**config.mk**
```make
export PLATFORM = ihp-sg13g2
export DESIGN_NAME = onehot_counter_gen
export DESIGN_NICKNAME = d
export VERILOG_FILES = /design/src/rtl/onehot_pkg.sv /design/src/rtl/onehot_counter_gen_encoder.sv /design/src/rtl/onehot_counter_gen.sv
export SDC_FILE = /design/constraint.sdc
export NUM_CORES = 1
export LEC_CHECK = 0
export ABC_AREA = 0
export BUFFER_PORTS_ARGS = -buffer_cell sg13g2_buf_2
export CORE_AREA = 24 24 87 90
export CTS_CLUSTER_SIZE = 7
export DETAILED_ROUTE_END_ITERATION = 10
export DIE_AREA = 0 0 111 114
export GPL_TIMING_DRIVEN = 1
export PLACE_DENSITY = 0.8
export SETUP_SLACK_MARGIN = 0.1
export SLEW_MARGIN = 20
export SYNTH_ARGS = -nofsm -noshare
export SYNTH_HDL_FRONTEND = slang
export SYNTH_SLANG_ARGS = --single-unit
```
**constraint.sdc**
```tcl
create_clock -name clk -period 2.1 [get_ports clk]
set_input_delay 0.63 -clock clk [delete_from_list [all_inputs] [get_ports clk]]
set_output_delay 0.63 -clock clk [all_outputs]
set_load 0.02 [all_outputs]
```
**src/rtl/onehot_pkg.sv**
```systemverilog
// -----------------------------------------------------------------------------
// onehot_pkg
// Shared definitions for the parametrised one-hot counter:
//   - mode and direction encodings
//   - MAX_W : widest vector accepted by the helper functions
//   - is_onehot() : exactly-one-bit-set test, used both for load validation
//                   and for detecting corrupted counter state
// -----------------------------------------------------------------------------
package onehot_pkg;

  localparam logic MODE_ROTATE = 1'b0;
  localparam logic MODE_BOUNCE = 1'b1;

  localparam logic DIR_UP   = 1'b1;
  localparam logic DIR_DOWN = 1'b0;

  // Helper functions take a fixed-width argument; callers zero-extend into it,
  // which leaves the one-hot property unchanged. Counters wider than this are
  // not supported.
  localparam int MAX_W = 256;

  localparam logic [MAX_W-1:0] ONE_W = {{(MAX_W-1){1'b0}}, 1'b1};

  // Non-zero and clearing the lowest set bit leaves nothing behind.
  function automatic logic is_onehot(input logic [MAX_W-1:0] vec);
    return (vec != {MAX_W{1'b0}}) && ((vec & (vec - ONE_W)) == {MAX_W{1'b0}});
  endfunction

endpackage

```
**src/rtl/onehot_counter_gen_encoder.sv**
```systemverilog
// -----------------------------------------------------------------------------
// onehot_encoder
// One-hot to binary index converter. Reports the position of the lowest set
// bit, or 0 when no bit is set. Only meaningful for legal (one-hot) input.
// Ports:
//   onehot  in  WIDTH  : vector to encode
//   idx     out IDX_W  : binary position of the lowest set bit
// -----------------------------------------------------------------------------
module onehot_encoder #(
  parameter int WIDTH = 8,
  localparam int IDX_W = $clog2(WIDTH)
) (
  input  logic [WIDTH-1:0] onehot,
  output logic [IDX_W-1:0] idx
);

  // Priority scan from the top down so the lowest set bit is written last.
  always_comb begin
    idx = {IDX_W{1'b0}};
    for (int i = WIDTH - 1; i >= 0; i--) begin
      if (onehot[i]) begin
        idx = IDX_W'(i);
      end else begin
        idx = idx;
      end
    end
  end

endmodule

```
**src/rtl/onehot_counter_gen.sv**
```systemverilog
// -----------------------------------------------------------------------------
// onehot_counter_gen
// Parametrised one-hot counter with up/down direction, rotate or bounce
// (ping-pong) stepping, validated parallel load and self-correction of
// corrupted state. Priority each cycle: load, correction, step, hold.
// Ports:
//   clk       in  1      : clock, rising edge
//   rst_n     in  1      : asynchronous active-low reset
//   en        in  1      : advance one position
//   dir       in  1      : 1 = up (toward MSB), 0 = down
//   mode      in  1      : 0 = rotate, 1 = bounce
//   load      in  1      : parallel load request
//   load_val  in  WIDTH  : value to load (must be one-hot)
//   out       out WIDTH  : registered one-hot state
//   idx       out IDX_W  : binary position of the set bit in out
//   cur_dir   out 1      : registered direction in effect
//   wrap      out 1      : one-cycle pulse on end-of-range wrap or reversal
//   err       out 1      : one-cycle pulse after an illegal state was corrected
//   load_err  out 1      : one-cycle pulse after a load was rejected
// -----------------------------------------------------------------------------
module onehot_counter_gen
  import onehot_pkg::*;
#(
  parameter int WIDTH = 8,
  localparam int IDX_W = $clog2(WIDTH)
) (
  input  logic             clk,
  input  logic             rst_n,
  input  logic             en,
  input  logic             dir,
  input  logic             mode,
  input  logic             load,
  input  logic [WIDTH-1:0] load_val,
  output logic [WIDTH-1:0] out,
  output logic [IDX_W-1:0] idx,
  output logic             cur_dir,
  output logic             wrap,
  output logic             err,
  output logic             load_err
);

  localparam logic [WIDTH-1:0] RESET_STATE = {{(WIDTH-1){1'b0}}, 1'b1};

  logic [WIDTH-1:0] state_q;
  logic [WIDTH-1:0] state_d;
  logic             dir_q;
  logic             dir_d;
  logic             wrap_q;
  logic             wrap_d;
  logic             err_q;
  logic             err_d;
  logic             load_err_q;
  logic             load_err_d;

  logic             state_legal;
  logic             load_legal;
  logic [WIDTH-1:0] step_up;
  logic [WIDTH-1:0] step_down;
  logic             at_msb;
  logic             at_lsb;
  logic             hold_dir;

  assign state_legal = is_onehot(MAX_W'(state_q));
  assign load_legal  = is_onehot(MAX_W'(load_val));

  // Circular shifts; the rotate and bounce paths both build on these.
  assign step_up   = {state_q[WIDTH-2:0], state_q[WIDTH-1]};
  assign step_down = {state_q[0], state_q[WIDTH-1:1]};
  assign at_msb    = state_q[WIDTH-1];
  assign at_lsb    = state_q[0];

  // Direction kept on cycles that do not step: rotate mode follows the dir
  // input every cycle, bounce mode only changes direction on accepted loads
  // and end-of-range reversals.
  assign hold_dir = (mode == MODE_ROTATE) ? dir : dir_q;

  // Next-state selection: load, then correction, then step, then hold.
  always_comb begin
    state_d    = state_q;
    dir_d      = dir_q;
    wrap_d     = 1'b0;
    err_d      = 1'b0;
    load_err_d = 1'b0;
    if (load) begin
      if (load_legal) begin
        state_d = load_val;
        dir_d   = dir;
      end else begin
        load_err_d = 1'b1;
        dir_d      = hold_dir;
      end
    end else if (!state_legal) begin
      state_d = RESET_STATE;
      err_d   = 1'b1;
      dir_d   = hold_dir;
    end else begin
      case (mode)
        MODE_ROTATE: begin
          dir_d = dir;
          if (en) begin
            if (dir == DIR_UP) begin
              state_d = step_up;
              wrap_d  = at_msb;
            end else begin
              state_d = step_down;
              wrap_d  = at_lsb;
            end
          end else begin
            state_d = state_q;
          end
        end
        MODE_BOUNCE: begin
          if (en) begin
            // At the end of the range, reverse and take the step the other way.
            if (dir_q == DIR_UP) begin
              if (at_msb) begin
                dir_d   = DIR_DOWN;
                state_d = step_down;
                wrap_d  = 1'b1;
              end else begin
                state_d = step_up;
              end
            end else begin
              if (at_lsb) begin
                dir_d   = DIR_UP;
                state_d = step_up;
                wrap_d  = 1'b1;
              end else begin
                state_d = step_down;
              end
            end
          end else begin
            state_d = state_q;
          end
        end
        default: begin
          state_d = state_q;
        end
      endcase
    end
  end

  // State, direction and pulse registers.
  always_ff @(posedge clk or negedge rst_n) begin
    if (!rst_n) begin
      state_q    <= RESET_STATE;
      dir_q      <= DIR_UP;
      wrap_q     <= 1'b0;
      err_q      <= 1'b0;
      load_err_q <= 1'b0;
    end else begin
      state_q    <= state_d;
      dir_q      <= dir_d;
      wrap_q     <= wrap_d;
      err_q      <= err_d;
      load_err_q <= load_err_d;
    end
  end

  onehot_encoder #(
    .WIDTH (WIDTH)
  ) u_encoder (
    .onehot (state_q),
    .idx    (idx)
  );

  assign out      = state_q;
  assign cur_dir  = dir_q;
  assign wrap     = wrap_q;
  assign err      = err_q;
  assign load_err = load_err_q;

endmodule

```
==> reports/summary.txt, run 1 <==
CP endpoint kind - flop
Rel. slew slack - 84.6%
Area leader, netlist - dfrbpq_1
All-Layer GR Usage - 5.30%
Num CTS Buffers - 3
Full die area - 12700 sq um
Worst Path Required - 2150 ps
Chip height - 114 um
Status - completed
Max Cap Viol - 0
Layout cell share with drive strength beyond 1 - 18.1%
Leak - 0.101 uW
Cell Area, Synth - 2120 sq um
H-tree depth - 1
Worst-Skew Late Latency - 160 ps
Syn nets - 167
Final hold viol count - 0
GR Layer Usage Metal4 - 0.270%
DP HPWL - 3850 um
Setup_tns - 0 ps
Synthesized area per cell - 13.9 sq um
Most common cell after layout, fill and taps aside - buf_2
Crit start category - flop
DRC Markers - 0
Final Cycle Share - 85.3%
Number of diodes - 0
Worst hold path class - reg2reg
Commonest non-fill, non-tap cells in the layout - buf_2, nor2_1, inv_1, o21ai_1, mux2_1
Total Nets Final - 204
Max VDD drop - 3.58 mV
Gr ovfl total - 0
Sequential area share after synthesis - 27.7%
Min cycle time layout - 1790 ps
Routed WL - 4820 um
Taps Inserted - 0
Register bit total from synthesis - 12
PostCTS Resize Cnt - 0
Routed via count - 1284
Worst r2r path cells - 7
Max FO, Critical Path - 8
First-iteration detailed-routing DRC count - 56
Max Slew Vio Count - 0
GR Metal2 Demand/Resource - 13.7%
Hold_buf cts - 0
Clk slew on worst S/H paths - 60 ps
Crit path DAT - 1840 ps
Total Power - 945 uW
Starting Density - 55.8%
Global-route wire length before repair - 7610 um
Ports - 29
Vias in the first global route - 1236
Count of cell types in the netlist - 29
CTS max path bufs - 2
DR WL/cell - 25.6 um
Largest net degree at the start of global routing - 9
Cell row count - 16
Area delta synth->final - 10.4%
Post-CTS setup buffer count - 0
CTS root buf - buf_2
Vias/cell - 6.83
Ranking of synthesized cells by area - dfrbpq_1, mux2_1, a21o_1, nor2_1, o21ai_1
Yosys top cell area share - 27.7%
RSZ-0062 raised after global routing - false
Antenna viol nets, final - 0
CTS tree - done
# clock sinks - 12
Cells after Synth - 153
PD cells - 403 nW/um^2
CORE AREA - 3800 sq um
Final setup viols - 0
Metal3 usage - 8.07%
WHS Path Cells - 1
CP Class - reg2reg
Fin Clk Skew - 1.66 ps
# port buffers - 28
Gpl congestion - 0.490
Die width - 111 um
Worst slew pin tran - 385 ps
Drt first pass iters - 4
Max-fanout violation count - 0
Fmax - 559 MHz
Warnings from Yosys - 1
Initial antenna violation count - 0
GRT busiest layer - Metal2
flip-flops by register name (all words and copies together), names as in the netlist:
signal / cells
err: 1
out: 8
load_err: 1
wrap: 1
cur_dir: 1
cells in the mapped netlist (all sizes together):
library cell and number:
a21o 11, a21oi 6, a221oi 7, a22oi 2, and2 7, and3 2, and4 1, buf 6
dfrbpq 12, inv 15, mux2 13, nand2 7, nand2b 2, nand3 2, nand3b 1, nand4 8
nor2 18, nor2b 7, nor3 6, nor4 3, o21ai 13, or3 2, or4 1, xor2 1
power by group:
group,switching [uW],internal (uW),total [uW]
registers,52.4,379,431
clock network,42.4,28.6,71.1
logic,256,187,443
total,351,594,945
critical path, stage by stage, from the launching register on:
cell      delay, ps
dfrbpq_1        250
buf_1           150
nor2b_1         160
nand4_1         140
and4_1          170
a221oi_1        340
a21oi_2         280
mux2_1          190
cell families after synthesis:
family / Yosys count / synth area share (%)
XOR/XNOR: 1 / 0.684
buffers and inverters: 21 / 10.1
AO/OA/AOI/OAI: 39 / 20.8
multiplexers: 13 / 11.1
flip-flops: 12 / 27.7
AND/OR/NAND/NOR: 67 / 29.7
routing by layer:
metal   wire length [um]  share of wire (%)  up-vias
Metal5                 2              0.042        -
Metal4               318                6.6        2
Metal3              2180                 45       53
Metal2              2310                 48      596
Metal1                 -                  -      633
layout make-up:
type / instances / area (sq um)
inverters: 15 / 81.6
flip-flops and latches: 12 / 588
clock buffers: 3 / 27.2
repair buffers: 38 / 327
fillers: 214 / 1460
multi-input cells: 120 / 1320
worst paths after layout:
path / slack, ps / to / start
max reg2reg: 310 / out[6] / out[6]
max: 310 / out[6] / out[6]
min reg2reg: 380 / out[7] / out[7]
max in group asynchronous: 1140 / out[0] / rst_n
min in group asynchronous: 680 / out[4] / rst_n
min: 380 / out[7] / out[7]
stage by stage:
step	worst slack, ps	area [sq um]	std cells	util, %	hold WS (ps)
after floorplan	423	2120	153	-	415
after global placement	266	2320	185	60.9	342
after detailed placement	179	2320	185	60.9	350
after CTS	353	2340	188	61.6	369
after global routing	164	2340	188	61.6	399
final	310	2340	188	61.6	378
No activity file was read; power rests on OpenSTA's default activity.
==> run 2: changes to the inputs <==
--- a/config.mk
+++ b/config.mk
@@ -12,6 +12,7 @@
 export DETAILED_ROUTE_END_ITERATION = 10
 export DIE_AREA = 0 0 111 114
 export GPL_TIMING_DRIVEN = 1
+export MAX_ROUTING_LAYER = Metal4
 export PLACE_DENSITY = 0.8
 export SETUP_SLACK_MARGIN = 0.1
 export SLEW_MARGIN = 20
==> run 2 against run 1 <==
Effect of this change:
- register-to-register slack about the same
- largest power group unchanged
- hold slack got worse by 6.4 ps
- worst setup slack improved by 0.96 ps
- critical endpoint unchanged
==> reports/summary.txt, run 2 (synthesized netlist as in run 1, its figures left out) <==
Setup_tns - 0 ps
Ports - 29
Largest net degree at the start of global routing - 9
Worst slew pin tran - 380 ps
Vias/cell - 6.68
Max VDD drop - 3.59 mV
Layout cell share with drive strength beyond 1 - 18.1%
Gr ovfl total - 0
PostCTS Resize Cnt - 0
Die width - 111 um
# port buffers - 28
Vias in the first global route - 1252
CORE AREA - 3800 sq um
Worst-Skew Late Latency - 160 ps
Status - completed
Final hold viol count - 0
CP endpoint kind - flop
DR WL/cell - 25.5 um
Max FO, Critical Path - 8
Fmax - 559 MHz
Final setup viols - 0
HP Start - out[7]
Leak - 0.101 uW
Non-Filler Instances - 188
Max Slew Vio Count - 0
Crit start category - flop
CTS root buf - buf_2
# clock sinks - 12
Cell row count - 16
Routed via count - 1256
CTS tree - done
Most common cell after layout, fill and taps aside - buf_2
Max-fanout violation count - 0
Full die area - 12700 sq um
Initial antenna violation count - 0
Metal3 wire len - 2170 um
Gpl congestion - 0.603
RSZ-0062 raised after global routing - false
Area delta synth->final - 10.4%
Post-CTS setup buffer count - 0
PD cells - 404 nW/um^2
Routed Metal2 length - 2420 um
Drt first pass iters - 4
Final Cycle Share - 85.2%
Worst r2r path cells - 7
All-Layer GR Usage - 7.41%
Num CTS Buffers - 3
WL Metal4 - 208 um
Hold_buf cts - 0
Design area - 2340 sq um
Global-route wire length before repair - 7620 um
Crit path DAT - 1840 ps
Max Cap Viol - 0
Commonest non-fill, non-tap cells in the layout - buf_2, nor2_1, inv_1, o21ai_1, mux2_1
DRC Markers - 0
Hold Path End - out[7]
Routed WL - 4800 um
H-tree depth - 1
Fin Clk Skew - 0.210 ps
CTS max path bufs - 2
Min cycle time layout - 1790 ps
Worst hold path class - reg2reg
R2R Setup Slk - 310 ps
Placed cells - 185
Taps Inserted - 0
Starting Density - 55.8%
Chip height - 114 um
RR Startpoint - out[2]
Number of diodes - 0
Max FFs per register - 8
Worst Path Required - 2150 ps
Antenna viol nets, final - 0
CP Class - reg2reg
R2r endpoint - out[6]
Total Nets Final - 204
First-iteration detailed-routing DRC count - 50
WHS Path Cells - 1
Rel. slew slack - 84.8%
Clk slew on worst S/H paths - 70 ps
Placed cell areas - 2320 sq um
DP HPWL - 3850 um
## run 2: routing by layer
layer   part of all wire, %  vias to the layer above  track usage (%)
Metal1                    -                      632                -
Metal2                   51                      589             13.6
Metal3                   45                       35             8.13
Metal4                  4.3                        0            0.270
Metal5                    0                        -                -
## run 2: worst max path at each step
stage	end	slack, ps	depth (start not counted)	startpoint
floorplan	out[7]	420	6	load_val[3]
global route	out[6]	160	7	out[6]
global placement	out[1]	270	7	load_val[2]
detailed placement	out[6]	180	7	load_val[2]
finish	out[6]	310	7	out[2]
CTS	out[6]	350	7	out[2]
## run 2: stage by stage
step / hold WS, ps / util, % / power (uW) / worst slack [ps]
6_report: 371 / 61.6 / 947 / 311
5_1_grt: 399 / 61.6 / 1000 / 164
4_1_cts: 369 / 61.6 / 943 / 353
3_5_place_dp: 350 / 60.9 / 874 / 179
3_3_place_gp: 342 / 60.9 / 858 / 266
2_1_floorplan: 415 / - / 769 / 423
## run 2: power by group
part / internal (uW) / switching, uW / total [uW]
clock network: 28.6 / 44.4 / 73.0
registers: 378 / 52.8 / 431
logic: 187 / 256 / 442
total: 594 / 353 / 947
## run 2: layout make-up
type	instances	area, sq um
sequential	12	588
timing repair buffer	38	327
inverter	15	81.6
fill	214	1460
clock buffer	3	27.2
multi-input combinational	120	1320
## run 2: critical path, cell delays in order, from the launching register on
cell and delay, ps:
dfrbpq_1 280, buf_1 180, or3_1 200, o21ai_1 80, and4_1 140, a221oi_1 340, a21oi_2 280, mux2_1 180
==> run 3: changes to the inputs <==
--- a/config.mk
+++ b/config.mk
@@ -5,7 +5,7 @@
 export SDC_FILE = /design/constraint.sdc
 export NUM_CORES = 1
 export LEC_CHECK = 0
-export ABC_AREA = 0
+export ABC_AREA = 1
 export BUFFER_PORTS_ARGS = -buffer_cell sg13g2_buf_2
 export CORE_AREA = 24 24 87 90
 export CTS_CLUSTER_SIZE = 7
@@ -13,7 +13,7 @@
 export DIE_AREA = 0 0 111 114
 export GPL_TIMING_DRIVEN = 1
 export MAX_ROUTING_LAYER = Metal4
-export PLACE_DENSITY = 0.8
+export PLACE_DENSITY = 0.74
 export SETUP_SLACK_MARGIN = 0.1
 export SLEW_MARGIN = 20
 export SYNTH_ARGS = -nofsm -noshare
==> run 3 against run 2 <==
Effect of this change:
- non-clock buffer count decreased by 3
- sequential share of layout area up 2.1 points
- flip-flop and latch count stayed put
- hold slack lost 26 ps
- wire length fell by 14%
- critical path depth grew 4
==> reports/summary.txt, run 3 <==
Ranking of synthesized cells by area - dfrbpq_1, nand2_1, nor2_1, o21ai_1, nand2_2
All-Layer GR Usage - 6.58%
Comb pwr share - 36.2%
WL Metal4 - 160 um
Max FFs per register - 8
Vias in the first global route - 1121
RSZ-0062 raised after global routing - false
Vias/cell - 5.59
Max Slew Vio Count - 0
Register bit total from synthesis - 12
PostCTS Resize Cnt - 0
Hold_buf cts - 0
Status - completed
Routed via count - 1130
R2R Setup Slk - 560 ps
Final setup margin - 385 ps
Final Cycle Share - 81.7%
Clk slew on worst S/H paths - 60 ps
Uppermost routed layer - Metal4
Drt first pass iters - 4
Worst r2r path cells - 12
H-tree depth - 1
Count of cell types in the netlist - 21
Max FO, Critical Path - 8
Max VDD drop - 1.12 mV
CTS root buf - buf_2
Taps Inserted - 0
Ports - 29
Initial antenna violation count - 0
CP Class - in2reg
Global-route wire length before repair - 6700 um
Max-fanout violation count - 0
Rel. slew slack - 86.7%
Die width - 111 um
# port buffers - 28
Worst hold path class - reg2reg
Worst hold margin - 345 ps
Routed Metal2 length - 2160 um
CP endpoint kind - flop
Hold Path End - out[2]
Area leader, netlist - dfrbpq_1
Full die area - 12700 sq um
Total Nets Final - 218
Post-CTS setup buffer count - 0
Crit start category - input port
First-iteration detailed-routing DRC count - 85
Worst Path Required - 2140 ps
Antenna viol nets, final - 0
Final setup viols - 0
Number of diodes - 0
Crit path DAT - 1750 ps
Seq. cell area - 588 sq um
R2r endpoint - out[0]
Worst-Skew Late Latency - 160 ps
Final hold viol count - 0
Fin Clk Skew - 0.200 ps
Seq pwr share - 54.0%
Num CTS Buffers - 3
RR Startpoint - out[7]
Internal power - 471 uW
# clock sinks - 12
DR WL/cell - 20.4 um
CTS tree - done
Non-Filler Instances - 202
Leak - 0.112 uW
DP HPWL - 3570 um
Setup WS pre-CTS - 230 ps
Routed WL - 4120 um
Sequential area share after synthesis - 31.2%
Gr ovfl total - 0
Util after Layout - 56.9%
Synthesized area per cell - 11.3 sq um
Fmax - 583 MHz
Cells after Synth - 167
DRC Markers - 0
Area delta synth->final - 14.7%
Layout fillers - 230
CORE AREA - 3800 sq um
Most used DFF post-synth - dfrbpq_1
Starting Density - 49.6%
Most common cell after layout, fill and taps aside - nand2_1
WHS Path Cells - 2
P_sw - 236 uW
Clock power share - 9.8%
Min cycle time layout - 1720 ps
Gpl congestion - 0.620
Layout cell share with drive strength beyond 1 - 24.8%
Largest net degree at the start of global routing - 9
Multi-input gate area - 1100 sq um
Most numerous cell in the Yosys netlist - nand2_1
Worst slew pin tran - 334 ps
HP Start - out[2]
Syn nets - 181
Warnings from Yosys - 1
Switching share of total power - 33.4%
Commonest non-fill, non-tap cells in the layout - nand2_1, buf_2, nor2_1, inv_1, o21ai_1
Placed cells - 199
Setup_tns - 0 ps
Cell row count - 16
Metal3 wire len - 1800 um
Yosys top cell area share - 31.2%
Max Cap Viol - 0
Commonest cells post-synth - nand2_1, nor2_1, inv_1
CTS max path bufs - 2
PD cells - 327 nW/um^2
Cell Area, Synth - 1890 sq um
Chip height - 114 um
run 3: cells by family after synthesis:
group	share of synthesized area [%]
flip-flops	31.2
XOR/XNOR	0.770
AO/OA/AOI/OAI	16.4
buffers and inverters	10.3
AND/OR/NAND/NOR	41.3
run 3: routing by layer:
metal | up-vias | GRT usage [%]
Metal3 | 33 | 7.16
Metal5 | - | -
Metal2 | 481 | 12.1
Metal1 | 616 | -
Metal4 | 0 | 0.231
run 3: worst max-delay path, cell delays in order:
cell	delay [ps]
buf_2	70
nor2_1	90
nand2_1	80
nor2_1	140
nand3_1	140
nand3_1	70
nand2_1	100
o21ai_1	100
buf_1	210
nand2_1	80
o21ai_1	40
run 3: worst max-delay path by stage:
| stage | startpoint | endpoint | slack (ps) |
|---|---|---|---|
| floorplan | load_val[1] | out[0] | 510 |
| global placement | load_val[1] | out[0] | 280 |
| detailed placement | load_val[1] | out[0] | 230 |
| CTS | load_val[1] | out[0] | 400 |
| global route | load_val[1] | out[0] | 280 |
| finish | load_val[1] | out[0] | 380 |
run 3: cell type report:
cell class                      instances  share of cell area (%)
Clock buffer                            3                    1.26
Sequential cell                        12                    27.2
Timing Repair Buffer                   35                    14.1
Inverter                               23                    6.46
Multi-Input combinational cell        129                    51.0
run 3: metrics by stage:
step	area [sq um]	power (uW)
after CTS	2160	709
after floorplan	1890	561
after global placement	2140	636
after global routing	2160	755
final	2160	708
after detailed placement	2140	643
run 3: power by group through the flow:
stage | Sequential (uW) | Combinational (uW) | Clock, uW
after floorplan | 393 | 167 | 0
after global placement | 387 | 249 | 0
after detailed placement | 387 | 255 | 0
after CTS | 383 | 256 | 71.4
after global routing | 387 | 288 | 81.1
final | 382 | 256 | 69.2
